File: src/rtl/vga_timing_gen.sv
// Raster timing generator with two selectable timing sets, advancing on a pixel clock-enable.
// All outputs are registered and describe the position held in h_q/v_q at the enabled edge.
module vga_timing_gen #(
    parameter int CW         = 11,
    parameter int H_ACTIVE_0 = 640,
    parameter int H_FP_0     = 16,
    parameter int H_SYNC_0   = 96,
    parameter int H_BP_0     = 48,
    parameter int V_ACTIVE_0 = 480,
    parameter int V_FP_0     = 10,
    parameter int V_SYNC_0   = 2,
    parameter int V_BP_0     = 33,
    parameter int H_ACTIVE_1 = 640,
    parameter int H_FP_1     = 24,
    parameter int H_SYNC_1   = 40,
    parameter int H_BP_1     = 128,
    parameter int V_ACTIVE_1 = 480,
    parameter int V_FP_1     = 9,
    parameter int V_SYNC_1   = 3,
    parameter int V_BP_1     = 28,
    parameter bit HS_POL     = 1'b0,
    parameter bit VS_POL     = 1'b0
) (
    input  logic          clk,
    input  logic          rst_n,
    input  logic          pix_ce,
    input  logic          mode_sel,
    output logic          hsync,
    output logic          vsync,
    output logic          de,
    output logic [CW-1:0] x_px,
    output logic [CW-1:0] y_px,
    output logic          line_start,
    output logic          frame_start,
    output logic          vblank_start,
    output logic          active_mode
);

    localparam logic [CW-1:0] HA0  = CW'(H_ACTIVE_0);
    localparam logic [CW-1:0] HSS0 = CW'(H_ACTIVE_0 + H_FP_0);
    localparam logic [CW-1:0] HSE0 = CW'(H_ACTIVE_0 + H_FP_0 + H_SYNC_0);
    localparam logic [CW-1:0] HM0  = CW'(H_ACTIVE_0 + H_FP_0 + H_SYNC_0 + H_BP_0 - 1);
    localparam logic [CW-1:0] VA0  = CW'(V_ACTIVE_0);
    localparam logic [CW-1:0] VSS0 = CW'(V_ACTIVE_0 + V_FP_0);
    localparam logic [CW-1:0] VSE0 = CW'(V_ACTIVE_0 + V_FP_0 + V_SYNC_0);
    localparam logic [CW-1:0] VM0  = CW'(V_ACTIVE_0 + V_FP_0 + V_SYNC_0 + V_BP_0 - 1);
    localparam logic [CW-1:0] HA1  = CW'(H_ACTIVE_1);
    localparam logic [CW-1:0] HSS1 = CW'(H_ACTIVE_1 + H_FP_1);
    localparam logic [CW-1:0] HSE1 = CW'(H_ACTIVE_1 + H_FP_1 + H_SYNC_1);
    localparam logic [CW-1:0] HM1  = CW'(H_ACTIVE_1 + H_FP_1 + H_SYNC_1 + H_BP_1 - 1);
    localparam logic [CW-1:0] VA1  = CW'(V_ACTIVE_1);
    localparam logic [CW-1:0] VSS1 = CW'(V_ACTIVE_1 + V_FP_1);
    localparam logic [CW-1:0] VSE1 = CW'(V_ACTIVE_1 + V_FP_1 + V_SYNC_1);
    localparam logic [CW-1:0] VM1  = CW'(V_ACTIVE_1 + V_FP_1 + V_SYNC_1 + V_BP_1 - 1);
    localparam logic [CW-1:0] ZERO = {CW{1'b0}};
    localparam logic [CW-1:0] ONE  = {{(CW-1){1'b0}}, 1'b1};

    logic [CW-1:0] h_q, v_q, h_d, v_d;
    logic [CW-1:0] x_q, y_q, x_d, y_d;
    logic          mode_q, sel_s, origin_s;
    logic          hs_q, vs_q, de_q, ls_q, fs_q, vb_q;
    logic          hs_d, vs_d, de_d, ls_d, vb_d;
    logic [CW-1:0] ha_s, hss_s, hse_s, hm_s, va_s, vss_s, vse_s, vm_s;

    // Set selection: the (0,0) edge uses the freshly requested set, all others the latched one.
    always_comb begin
        origin_s = (h_q == ZERO) && (v_q == ZERO);
        sel_s    = origin_s ? mode_sel : mode_q;
        if (sel_s) begin
            ha_s = HA1; hss_s = HSS1; hse_s = HSE1; hm_s = HM1;
            va_s = VA1; vss_s = VSS1; vse_s = VSE1; vm_s = VM1;
        end else begin
            ha_s = HA0; hss_s = HSS0; hse_s = HSE0; hm_s = HM0;
            va_s = VA0; vss_s = VSS0; vse_s = VSE0; vm_s = VM0;
        end
    end

    // Decode of the position about to be emitted, plus counter advance.
    always_comb begin
        de_d = (h_q < ha_s) && (v_q < va_s);
        x_d  = de_d ? h_q : ZERO;
        y_d  = de_d ? v_q : ZERO;
        hs_d = ((h_q >= hss_s) && (h_q < hse_s)) ? HS_POL : ~HS_POL;
        vs_d = ((v_q >= vss_s) && (v_q < vse_s)) ? VS_POL : ~VS_POL;
        ls_d = (h_q == ZERO);
        vb_d = (h_q == ZERO) && (v_q == va_s);
        if (h_q == hm_s) begin
            h_d = ZERO;
            v_d = (v_q == vm_s) ? ZERO : v_q + ONE;
        end else begin
            h_d = h_q + ONE;
            v_d = v_q;
        end
    end

    // State and output registers; strobes drop on any edge without pix_ce.
    always_ff @(posedge clk or negedge rst_n) begin
        if (!rst_n) begin
            h_q    <= ZERO;
            v_q    <= ZERO;
            x_q    <= ZERO;
            y_q    <= ZERO;
            de_q   <= 1'b0;
            hs_q   <= ~HS_POL;
            vs_q   <= ~VS_POL;
            ls_q   <= 1'b0;
            fs_q   <= 1'b0;
            vb_q   <= 1'b0;
            mode_q <= 1'b0;
        end else if (pix_ce) begin
            h_q    <= h_d;
            v_q    <= v_d;
            x_q    <= x_d;
            y_q    <= y_d;
            de_q   <= de_d;
            hs_q   <= hs_d;
            vs_q   <= vs_d;
            ls_q   <= ls_d;
            fs_q   <= origin_s;
            vb_q   <= vb_d;
            mode_q <= sel_s;
        end else begin
            ls_q   <= 1'b0;
            fs_q   <= 1'b0;
            vb_q   <= 1'b0;
        end
    end

    assign hsync        = hs_q;
    assign vsync        = vs_q;
    assign de           = de_q;
    assign x_px         = x_q;
    assign y_px         = y_q;
    assign line_start   = ls_q;
    assign frame_start  = fs_q;
    assign vblank_start = vb_q;
    assign active_mode  = mode_q;

endmodule

File: config.mk
export PLATFORM = asap7
export DESIGN_NAME = vga_timing_gen
export DESIGN_NICKNAME = d
export VERILOG_FILES = /design/src/rtl/vga_timing_gen.sv
export SDC_FILE = /design/constraint.sdc
export NUM_CORES = 1
export LEC_CHECK = 0
export ABC_AREA = 1
export BUFFER_PORTS_ARGS = -buffer_cell BUFx2_ASAP7_75t_R
export CAP_MARGIN = 20
export CORE_MARGIN = 1.5
export CORE_UTILIZATION = 58
export CORNER = WC
export CTS_BUF_LIST = BUFx16f_ASAP7_75t_R
export DETAILED_ROUTE_END_ITERATION = 10
export PLACE_DENSITY = 0.9
export SYNTH_ARGS = -nofsm -noshare
export SYNTH_HDL_FRONTEND = slang
export SYNTH_SLANG_ARGS = --single-unit
File: constraint.sdc
# times in ps, capacitances in fF
create_clock -name clk -period 970 [get_ports clk]
set_input_delay 194 -clock clk [delete_from_list [all_inputs] [get_ports clk]]
set_output_delay 194 -clock clk [all_outputs]
set_load 10 [all_outputs]
# Word level (Yosys, flattened, before mapping)
# Cells that the tools add are included.
# W data, S select, Z words.
# classes
addsub	2
order_cmp	6
eq_ne	3
mux	15
reduce_logical	8
# op_table
operator	count
$mux W11	4
$add A11 B1 Y11 const B	2
$eq A11 B11 Y1	2
$ge A11 B11 Y1	2
$logic_not A11 Y1	2
$lt A11 B9 Y1 const B	2
$mux W6	2
$eq A11 B9 Y1 const B	1
$lt A11 B10 Y1 const B	1
$lt A11 B11 Y1	1
$mux W4	2
$mux W1	6
$logic_and A1 B1 Y1	5
$mux W2	1
$reduce_and A2 Y1	1
# totals
regBits	51
inputBits	4
output_inout_bits	29

# Depth between registers and ports, before layout
# Gate-level depths: netlist (run 1).
# logic_depth
word_depth	7
mapped_depth	11
ltp_nobuf	10

# Worst setup path after synthesis (run 1)
# Ideal clock, no wire load.
# synth_path
path_kind	input-to-reg
start	input pix_ce
end	register h_q[10]
setup_time_ps	34.6
arrival_ps	482.5
required_time_ps	935.4
setup_slack_ps	452.9
path_stages	8
n_path_buf	1
cell_sequence	BUFx2 -> INVx1 -> OR3x1 -> NOR2x1 -> NAND3x1 -> NOR2x1 -> NAND3x1 -> XOR2x2
# synth_rtl
item	line	rtl
from (decl)	26	input logic pix_ce,
to (signal assigned)	99	h_q <= ZERO;
to (signal assigned)	111	h_q <= h_d;
to (decl)	58	logic [CW-1:0] h_q, v_q, h_d, v_d;

==> results by group, run 1 <==
Logic synthesis
  – Ys async rst share: 1.00
  – Post-synthesis sequential area ratio: 0.452
  – Prevailing post-synth register cell: DFFASRHQNx1
  – Mapped Cells: 282
  – Leading cell types by count after synthesis: INVx1, DFFASRHQNx1, BUFx2, NAND2x1, NOR2x1
  – Syn_area_per_cell: 0.143 um^2
  – Unique masters post-synth: 31
  – Synth top area share: 0.452
  – Most frequent cell after synthesis: INVx1
  – Top post-synthesis cells by area: DFFASRHQNx1, INVx1, NAND2x1
  – Synthesized flop and latch total: 48
  – Synth warnings: 1
  – Yosys top cell by area: DFFASRHQNx1
  – Syn Std Cell Area: 40.3 um^2

Layout
  – Fill cells: 318
  – Fin cells: 406
  – Inserted Diodes: 0
  – Final nets: 349
  – Area grow syn2layout: 15.4%
  – Share of cells above drive strength 1: 0.237

Outcome
  – Status: finished, final reports clean

Critical path
  – CP max FO: 20
  – Crit path buf inv count: 2
  – CP delay by family, top: simple AND/OR/NAND/NOR gates
  – RR Endpoint: h_q[6]$_DFFE_PN0P_
  – RR Startpoint: v_q[4]$_DFFE_PN0P_
  – Critical Path AT: 656 ps
  – CP required: 992 ps
  – Startpoint class of the critical path: input port
  – Setup slack, reg-to-reg: 424 ps
  – CP max stage delay: 123 ps
  – Critical path class: input port to flop
  – Crit-path cells: BUFx2 -> INVx1 -> OR3x1 -> NOR2x1 -> NAND3x1 -> NOR2x1 -> NAND3x1 -> AND3x2
  – Endpoint class of the critical path: flop
  – Cell count of the worst reg-to-reg path: 8
  – CP max-delay cell: INVx1

Clock tree
  – CTS clk-pin slew, worst paths: 17 ps
  – CTS buffer count: 5
  – Clk root buf: BUFx16f
  – CTS Buffer Depth: 2
  – H-tree lvl count: 2
  – Clock Latency Late Sink: 56 ps
  – CTS tree: built
  – Num Clock Sinks: 48
  – Hold_buf cts: 0
  – Cts repair resizes: 0
  – Setup bufs post-CTS: 0

Placement
  – Gp weighted congestion: 0.548
  – Number of port buffers: 29
  – Post-DP HPWL: 557 um
  – Placed Cells: 398

Floorplanning
  – Placement row count: 30
  – IO Pins: 33
  – Die Wd: 11.3 um
  – Core area: 67.4 um^2
  – Die H: 11.3 um
  – Initial core utilization: 0.598
  – Die Area: 128 um^2

Power
  – Peak supply drop: 0.00117 V
  – Net switching power: 46.1 uW
  – Leak: 0.483 uW
  – Switching fraction of total power: 0.362
  – Clock power share: 0.372
  – Gate power share: 0.253
  – Reg power frac: 0.375
  – Internal power: 81.0 uW
  – Power Density: 2740 nW/um^2
  – Final Power: 128 uW

Timing
  – Rel. slew slack: 0.356
  – Measured slew at the worst slew-check pin: 206 ps
  – Setup Skew: 3.81 ps
  – Final hold vios: 0
  – Crit share post-route: 0.653
  – Final setup fails: 0
  – RSZ-0062 raised after global routing: false
  – Slew Limit Fails: 0
  – Total Negative Setup Slacks: 0 ps
  – Min cycle time layout: 633 ps
  – FMAX: 1580 MHz

Global routing
  – M4 Use GR: 0.0188
  – Total GRT Usage: 0.0700
  – Largest net degree at the start of global routing: 27
  – GRT Residual Overflow: 0
  – Most Crowded Layer GR: M3
  – M2 usage: 0.148
  – Global-route wire length before repair: 1.15 mm
  – M3 Track Usage GR: 0.154
  – Via count of the first global-routing pass: 2,476

Drt
  – Vias: 2,585
  – Vias/cell: 6.37
  – Antenna Nets Post-Route: 0
  – DRC violations left: 0
  – Drt total wl: 710 um
  – Avg WL per Cell: 1.75 um
  – Drt first pass iters: 4
  – First-iteration detailed-routing DRC count: 36

Flow run
  – Max cap viols: 0

Worst hold path
  – Hold Startpoint: de$_DFFE_PN0P_
  – Hold-critical path depth: 1
  – HP Class: flop to flop
  – Hold EP: de$_DFFE_PN0P_
## layout by cell type, fill, tap and decap left out
master	n
TIEHIx1	48
INVx1	51
OA22x2	1
AND2x2	6
NAND2x2	9
NOR3x1	4
AND4x1	5
AND3x2	4
AND4x2	5
AO22x1	1
XNOR2x2	1
BUFx16f	5
OAI22x1	5
NAND3x1	5
INVx2	2
DFFASRHQNx1	48
NOR2x2	4
XOR2x2	9
INVx3	1
INVx4	1
AO21x1	6
NAND2x1	22
AOI22x1	1
AOI21x1	9
AND3x1	8
NAND3x2	2
AO32x1	13
NOR2x1	20
OR3x1	4
OAI21x1	11
INVx6	1
BUFx2	30
OA21x2	1
TIELOx1	3
## how the worst max path moves through the flow
stage          depth (start not counted)  slack [ps]   start                   to
4_1_cts                                8         346  pix_ce   h_q[9]$_DFFE_PN0P_
3_3_place_gp                           8         297  pix_ce   h_q[9]$_DFFE_PN0P_
2_1_floorplan                          8         453  pix_ce  h_q[10]$_DFFE_PN0P_
3_5_place_dp                           8         289  pix_ce   h_q[9]$_DFFE_PN0P_
5_1_grt                                8         323  pix_ce   h_q[9]$_DFFE_PN0P_
6_report                               8         337  pix_ce   h_q[9]$_DFFE_PN0P_
## registers in the layout (all words and copies together) (netlist names)
signal and count:
de 1, v_q 11, x_px 10, active_mode 1, hsync 1, vsync 1, vblank_start 1, line_start 1
h_q 11, frame_start 1, y_px 9
## layer usage
metal,up-vias,wire [um]
M3,184,365
M4,19,81
M5,0,16
M6,0,0
M1,969,-
M7,-,0
M2,1413,247
## kinds of logic (layout without fill, tap and decap cells)
family | count (synthesis) | after routing | share of synthesized area
and+or+nand+nor | 98 | 98 | 0.265
other | 2 | 51 | 0.00217
AOI/OAI and AO/OA | 48 | 48 | 0.140
DFF | 48 | 48 | 0.452
buffers and inverters | 76 | 91 | 0.102
xor gates and xnor gates | 10 | 10 | 0.0398
## per-stage QoR
step	worst slack (ps)	utilization	hold slack (ps)	instance area, um^2
after floorplan	453	-	79.5	42.4
after global placement	297	0.662	83.8	44.6
after detailed placement	289	0.662	85.0	44.6
after CTS	346	0.690	84.9	46.5
after global routing	323	0.690	86.9	46.5
final	337	0.690	83.6	46.5
## power by group through the flow
stage | Sequential [uW] | Clock, uW | Combinational (uW)
detailed placement | 48.3 | 0 | 31.8
finish | 47.9 | 47.4 | 32.3
global placement | 48.1 | 0 | 31.2
CTS | 47.8 | 47.7 | 32.1
global route | 48.2 | 48.9 | 33.7
floorplan | 47.2 | 0 | 28.1
## area by class of cell
class	instances	area [um^2]	area share
Clock buffer	5	1.60	0.0345
Clock inverter	3	0.277	0.00596
Inverter	53	2.35	0.0505
Multi-Input combinational cell	156	17.9	0.385
Sequential cell	48	18.2	0.391
Tap cell	60	1.75	0.0376
Tie cell	51	2.23	0.0480
Timing Repair Buffer	30	2.19	0.0470
## worst register-to-register path: cells and delay by family (launching register included)
family	cells	stage delay, ps
AOI/OAI and AO/OA	2	98
DFF	1	133
and+or+nand+nor	6	283
Power figures use the tool's default switching activity.
==> run 2, diff against run 1 <==
- ABC_AREA: 1 -> 0
- CORE_UTILIZATION: 58 -> 52
- PLACE_DENSITY: 0.9 -> 0.87
- clock period: 970 -> 550 ps (I/O delays scaled with it)
==> run 2 against run 1 <==
Non-clock buffer count increased by 23. Critical path depth decreased by 1. Sequential share of layout area grew 3.4 points. Design area shrank 8.0%. Global-route usage is 0.56 points lower. Clock power grew 72%. Count of clock-buffer cells in the layout is the same. Final cell count decreased by 7.6%. Worst setup slack lost 290 ps. Via count down 10%. Wire length is 10% lower.
==> results by group, run 2 <==
Timing
  – Rel. slew slack: 0.461 (was 0.356)
  – FMAX: 1980 MHz
  – Total Negative Setup Slacks: 0 ps (unchanged)
  – Setup Skew: 4.57 ps (was 3.81 ps)
  – Min cycle time layout: 504 ps
  – Slew Limit Fails: 0 (unchanged)
  – Measured slew at the worst slew-check pin: 173 ps (was 206 ps)
  – Final hold vios: 0 (unchanged)
  – Final setup fails: 0 (unchanged)
  – RSZ-0062 raised after global routing: false (unchanged)
  – Crit share post-route: 0.916

Layout
  – Final nets: 320 (was 349)
  – Post-route cell area: 42.8 um^2 (was 46.5 um^2)
  – Fin util: 0.670 (was 0.690)
  – Commonest non-fill, non-tap cell in the layout: BUFx2 (was INVx1)
  – Share of cells above drive strength 1: 0.287 (was 0.237)
  – Area grow syn2layout: 22.7% (was 15.4%)
  – Commonest non-fill, non-tap cells in the layout: BUFx2, DFFASRHQNx1, TIEHIx1 (was INVx1, DFFASRHQNx1, TIEHIx1)
  – Inserted Diodes: 0 (unchanged)

Clock tree
  – Num Clock Sinks: 48 (unchanged)
  – Cts repair resizes: 0 (unchanged)
  – Clk root buf: BUFx16f (unchanged)
  – CTS buffer count: 5 (unchanged)
  – Hold_buf cts: 0 (unchanged)
  – CTS clk-pin slew, worst paths: 18 ps (was 17 ps)
  – Clock Latency Late Sink: 58 ps (was 56 ps)
  – CTS tree: built (unchanged)
  – Setup bufs post-CTS: 0 (unchanged)
  – CTS Buffer Depth: 2 (unchanged)
  – H-tree lvl count: 2 (unchanged)

Critical path
  – CP max FO: 7 (was 20)
  – CP delay by family, top: simple AND/OR/NAND/NOR gates (unchanged)
  – RR Endpoint: v_q[2]$_DFFE_PN0P_ (was h_q[6]$_DFFE_PN0P_)
  – Endpoint class of the critical path: flop (unchanged)
  – Critical Path AT: 526 ps (was 656 ps)
  – RR Startpoint: h_q[6]$_DFFE_PN0P_ (was v_q[4]$_DFFE_PN0P_)
  – Startpoint class of the critical path: flop (was input port)
  – Crit path buf inv count: 2 (unchanged)
  – Cell depth of the worst setup path: 7 (was 8)
  – CP max-delay cell: DFFASRHQNx1 (was INVx1)
  – Worst Setup SP: h_q[6]$_DFFE_PN0P_ (was pix_ce)
  – Cell count of the worst reg-to-reg path: 7 (was 8)
  – Critical path class: flop to flop (was input port to flop)
  – CP max stage delay: 111 ps (was 123 ps)
  – CP required: 572 ps (was 992 ps)
  – Setup slack, reg-to-reg: 46 ps (was 424 ps)
  – Critical path destination: v_q[2]$_DFFE_PN0P_ (was h_q[9]$_DFFE_PN0P_)
  – Crit-path cells: INVx1 -> OR5x1 -> OR4x1 -> OA21x2 -> BUFx2 -> OR2x2 -> OAI22x1 (was BUFx2 -> INVx1 -> OR3x1 -> NOR2x1 -> NAND3x1 -> NOR2x1 -> NAND3x1 -> AND3x2)

Logic synthesis
  – Most frequent cell after synthesis: DFFASRHQNx1 (was INVx1)
  – Syn_area_per_cell: 0.154 um^2 (was 0.143 um^2)
  – Unique masters post-synth: 29 (was 31)
  – Syn Std Cell Area: 34.9 um^2 (was 40.3 um^2)
  – Prevailing post-synth register cell: DFFASRHQNx1 (unchanged)
  – Synthesized flop and latch total: 48 (unchanged)
  – Mapped Cells: 227 (was 282)
  – Synth top area share: 0.522 (was 0.452)
  – Top post-synthesis cells by area: DFFASRHQNx1, OAI22x1, INVx1 (was DFFASRHQNx1, INVx1, NAND2x1)
  – Synth warnings: 1 (unchanged)
  – Post-synthesis sequential area ratio: 0.522 (was 0.452)
  – Yosys top cell by area: DFFASRHQNx1 (unchanged)
  – Ys async rst share: 1.00 (unchanged)
  – Leading cell types by count after synthesis: DFFASRHQNx1, INVx1, OAI22x1, BUFx2, AND3x1 (was INVx1, DFFASRHQNx1, BUFx2, NAND2x1, NOR2x1)

Power
  – Power Density: 5840 nW/um^2 (was 2740 nW/um^2)
  – Peak supply drop: 0.00226 V (was 0.00117 V)
  – Leak: 0.409 uW (was 0.483 uW)

Flow run
  – Max cap viols: 0 (unchanged)

Floorplanning
  – Core area: 63.8 um^2 (was 67.4 um^2)
  – Die Area: 125 um^2 (was 128 um^2)
  – IO Pins: 33 (unchanged)
  – Die Wd: 11.2 um (was 11.3 um)
  – Initial core utilization: 0.546 (was 0.598)
  – Placement row count: 29 (was 30)
  – Die H: 11.2 um (was 11.3 um)

Placement
  – Number of port buffers: 29 (unchanged)
  – Placed Area: 40.9 um^2 (was 44.6 um^2)
  – Post-DP HPWL: 500 um (was 557 um)
  – Gp weighted congestion: 0.519 (was 0.548)

Drt
  – Drt total wl: 639 um (was 710 um)
  – M3 wire length: 318 um (was 365 um)
  – Wire length on M2: 240 um (was 247 um)
  – Wire length on M4: 71 um (was 81 um)
  – Vias: 2,327 (was 2,585)
  – Avg WL per Cell: 1.70 um (was 1.75 um)
  – Vias/cell: 6.21 (was 6.37)
  – Antenna Nets Post-Route: 0 (unchanged)
  – First-iteration detailed-routing DRC count: 75 (was 36)
  – Drt first pass iters: 2 (was 4)
  – DRC violations left: 0 (unchanged)

Global routing
  – Total GRT Usage: 0.0643 (was 0.0700)
  – Largest net degree at the start of global routing: 23 (was 27)
  – Global-route wire length before repair: 1.05 mm (was 1.15 mm)
  – GRT Residual Overflow: 0 (unchanged)
  – Via count of the first global-routing pass: 2,252 (was 2,476)

Outcome
  – Status: finished, final reports clean (unchanged)

Worst hold path
  – HP Class: input port to asynchronous set/reset pin (was flop to flop)
## run 2: routing by layer
| metal | global-route usage | vias to the layer above | part of all wire |
|---|---|---|---|
| M5 | 0.0100 | 0 | 0.013 |
| M1 | - | 885 | - |
| M4 | 0.0213 | 12 | 0.11 |
| M6 | 0 | 0 | 0 |
| M7 | 0 | - | 0 |
| M3 | 0.134 | 143 | 0.50 |
| M2 | 0.146 | 1287 | 0.38 |
## run 2: worst reg2reg max path: cells and delay by family (launching register included)
family	cells	stage delay [ps]
AND/OR/NAND/NOR	3	187
flip-flops	1	111
buffers and inverters	2	95
AO/OA/AOI/OAI	2	76
## run 2: per-stage QoR
stage,worst slack [ps],hold slack [ps],total power [uW],cells
3_5_place_dp,45.6,83.8,169,367
2_1_floorplan,38.8,67.2,155,276
6_report,46.2,77.4,250,375
3_3_place_gp,51.5,82.6,167,367
4_1_cts,48.2,81.3,250,375
5_1_grt,33.7,82.6,257,375
## run 2: power breakdown
group          leakage [uW]  internal [uW]  switching, uW
logic                 0.266           31.3           48.8
clock network        0.0385           50.7           30.8
registers             0.104           78.4           9.25
total                 0.409            160           88.8
## run 2: cells by family (layout without fill, tap and decap cells)
group | count (synthesis) | after routing | synth area share
simple gates | 65 | 65 | 0.174
other cells | 2 | 51 | 0.00251
flops | 48 | 48 | 0.522
buf+inv | 58 | 99 | 0.0945
compound gates | 43 | 43 | 0.156
xor+xnor | 11 | 11 | 0.0506
## run 2: worst min-delay path by stage
| stage | start | end | cells after the start |
|---|---|---|---|
| CTS | rst_n | v_q[1]$_DFFE_PN0P_ | 1 |
| floorplan | rst_n | hsync$_DFFE_PN1P_ | 0 |
| finish | rst_n | v_q[4]$_DFFE_PN0P_ | 1 |
| detailed placement | y_px[5]$_DFFE_PN0P_ | y_px[5]$_DFFE_PN0P_ | 1 |
| global placement | y_px[1]$_DFFE_PN0P_ | y_px[1]$_DFFE_PN0P_ | 1 |
| global route | rst_n | h_q[10]$_DFFE_PN0P_ | 1 |
## run 2: layout make-up
cell class	instances	area (um^2)
sequential	48	18.2
tap	58	1.69
tie	51	2.23
timing repair buffer	53	3.88
multi-input combinational	119	13.3
inverter	38	1.66
clock buffer	5	1.60
clock inverter	3	0.219
fill	337	21.1
==> run 3, diff against run 2 <==
- CORE_ASPECT_RATIO: not set -> 1.25
==> run 3 against run 2 <==
Design area grew 0.14%. Hold slack gained 5.2 ps. Sequential power grew 1%. Clock power shrank 2.6%. Register-to-register slack lost 3 ps. Maximum frequency shrank 0.54%. Non-clock buffer count shrank 2. Count of clock-buffer cells in the layout is the same. Combinational power shrank 2%. Largest power group unchanged. Highest routed layer unchanged.
==> results by group, run 3 (synthesized netlist as in run 2, its figures left out) <==
Floorplanning
  – Initial core utilization: 0.537 (was 0.546)
  – Die Wd: 10.3 um (was 11.2 um)
  – Die Area: 125 um^2 (about the same)
  – Die H: 12.2 um (was 11.2 um)
  – IO Pins: 33 (unchanged)
  – Placement row count: 33 (was 29)
  – Core area: 65.0 um^2 (was 63.8 um^2)

Timing
  – Measured slew at the worst slew-check pin: 185 ps (was 173 ps)
  – Final setup fails: 0 (unchanged)
  – Setup Skew: 4.37 ps (was 4.57 ps)
  – Min cycle time layout: 507 ps (was 504 ps)
  – Hold slack: 82.6 ps (was 77.4 ps)
  – RSZ-0062 raised after global routing: false (unchanged)
  – Rel. slew slack: 0.422 (was 0.461)
  – FMAX: 1970 MHz (was 1980 MHz)
  – Crit share post-route: 0.921 (was 0.916)
  – Total Negative Setup Slacks: 0 ps (unchanged)
  – Final hold vios: 0 (unchanged)
  – Slew Limit Fails: 0 (unchanged)

Critical path
  – Critical path class: flop to flop (unchanged)
  – CP max stage delay: 108 ps (was 111 ps)
  – Crit-path cells: AND3x1 -> AND5x1 -> AND4x1 -> OA21x2 -> BUFx2 -> NOR2x1 -> XNOR2x2 (was INVx1 -> OR5x1 -> OR4x1 -> OA21x2 -> BUFx2 -> OR2x2 -> OAI22x1)
  – Critical Path AT: 530 ps (was 526 ps)
  – Endpoint class of the critical path: flop (unchanged)
  – CP max FO: 7 (unchanged)
  – CP delay by family, top: simple AND/OR/NAND/NOR gates (unchanged)
  – CP max-delay cell: DFFASRHQNx1 (unchanged)
  – Cell depth of the worst setup path: 7 (unchanged)
  – Cell count of the worst reg-to-reg path: 7 (unchanged)
  – Startpoint class of the critical path: flop (unchanged)
  – Crit path buf inv count: 1 (was 2)
  – CP required: 574 ps (was 572 ps)

Outcome
  – Status: finished, final reports clean (unchanged)

Global routing
  – Total GRT Usage: 0.0614 (was 0.0643)
  – Global-route wire length before repair: 1.02 mm (was 1.05 mm)
  – Largest net degree at the start of global routing: 27 (was 23)
  – GRT Residual Overflow: 0 (unchanged)
  – Via count of the first global-routing pass: 2,126 (was 2,252)

Layout
  – Commonest non-fill, non-tap cell in the layout: BUFx2 (unchanged)
  – Fill cells: 330 (was 337)
  – Share of cells above drive strength 1: 0.279 (was 0.287)
  – Inserted Diodes: 0 (unchanged)
  – Commonest non-fill, non-tap cells in the layout: BUFx2, DFFASRHQNx1, TIEHIx1 (unchanged)
  – Area grow syn2layout: 22.8% (was 22.7%)
  – Final nets: 318 (was 320)

Power
  – Switching fraction of total power: 0.353 (was 0.356)
  – Reg power frac: 0.361 (was 0.352)
  – Net switching power: 87.2 uW (was 88.8 uW)
  – Clock power share: 0.322 (was 0.327)
  – Leak: 0.406 uW (was 0.409 uW)
  – Peak supply drop: 0.00232 V (was 0.00226 V)
  – Power Density: 5770 nW/um^2 (was 5840 nW/um^2)
  – Gate power share: 0.317 (was 0.322)
  – Internal power: 159 uW (was 160 uW)

Clock tree
  – CTS tree: built (unchanged)
  – H-tree lvl count: 2 (unchanged)
  – Cts repair resizes: 0 (unchanged)
  – Clk root buf: BUFx16f (unchanged)
  – CTS buffer count: 5 (unchanged)
  – Setup bufs post-CTS: 0 (unchanged)
  – CTS Buffer Depth: 2 (unchanged)
  – CTS clk-pin slew, worst paths: 16 ps (was 18 ps)
  – Clock Latency Late Sink: 57 ps (was 58 ps)
  – Num Clock Sinks: 48 (unchanged)
  – Hold_buf cts: 0 (unchanged)

Flow run
  – Max cap viols: 0 (unchanged)

Drt
  – Vias: 2,317 (was 2,327)
  – First-iteration detailed-routing DRC count: 46 (was 75)
  – DRC violations left: 0 (unchanged)
  – Drt total wl: 613 um (was 639 um)
  – Avg WL per Cell: 1.61 um (was 1.70 um)
  – Antenna Nets Post-Route: 0 (unchanged)
  – Drt first pass iters: 3 (was 2)
  – Vias/cell: 6.08 (was 6.21)

Placement
  – Post-DP HPWL: 465 um (was 500 um)
  – Gp weighted congestion: 0.553 (was 0.519)
  – Number of port buffers: 29 (unchanged)

Worst hold path
  – Hold-critical path depth: 1
  – HP Class: flop to flop (was input port to asynchronous set/reset pin)
## run 3: cell count changes in the layout (fill, tap and decap cells not counted), sizes merged
cell / change
BUF: -2
## run 3: metal layers
layer / track usage / routed length (um) / vias up
M4: 0.0211 / 71 / 14
M3: 0.129 / 311 / 154
M2: 0.131 / 215 / 1268
M1: - / - / 881
M7: 0 / 0 / -
M6: 0 / 0 / 0
M5: 0.0174 / 15 / 0
## run 3: layout make-up
class | count | area [um^2] | area share
sequential | 48 | 18.2 | 0.425
timing repair buffer | 51 | 3.75 | 0.0875
clock inverter | 3 | 0.175 | 0.00409
inverter | 38 | 1.66 | 0.0388
multi-input combinational | 119 | 13.3 | 0.310
tap | 66 | 1.92 | 0.0449
clock buffer | 5 | 1.60 | 0.0375
tie | 51 | 2.23 | 0.0521
## run 3: worst paths after layout
kind / from / endpoint / slack [ps]
max: h_q[6]$_DFFE_PN0P_ / v_q[1]$_DFFE_PN0P_ / 43
min: y_px[1]$_DFFE_PN0P_ / y_px[1]$_DFFE_PN0P_ / 83
max reg2reg: h_q[6]$_DFFE_PN0P_ / v_q[1]$_DFFE_PN0P_ / 43
min reg2reg: y_px[1]$_DFFE_PN0P_ / y_px[1]$_DFFE_PN0P_ / 83
max in group asynchronous: rst_n / h_q[1]$_DFFE_PN0P_ / 319
min in group asynchronous: rst_n / x_px[2]$_DFFE_PN0P_ / 89
## run 3: per-stage QoR
step	power, uW	setup WS, ps	cell area [um^2]	std cells	util
6_report	247	43.5	42.8	381	0.659
5_1_grt	255	29.2	42.8	381	0.659
3_5_place_dp	168	44.8	41.0	373	0.632
2_1_floorplan	155	38.8	37.0	276	-
4_1_cts	247	44.3	42.8	381	0.659
3_3_place_gp	167	52.2	41.0	373	0.632
## run 3: power by group through the flow
stage | Combinational [uW] | Clock, uW | Sequential, uW
after detailed placement | 77.8 | 0 | 89.9
after global placement | 77.0 | 0 | 89.7
after floorplan | 65.1 | 0 | 90.3
after CTS | 78.3 | 79.9 | 89.0
after global routing | 81.9 | 82.6 | 90.2
final | 78.3 | 79.5 | 89.1
## run 3: worst register-to-register path: stages, from the launching register on
cell	delay (ps)
DFFASRHQNx1	108
AND3x1	56
AND5x1	65
AND4x1	50
OA21x2	51
BUFx2	59
NOR2x1	36
XNOR2x2	49
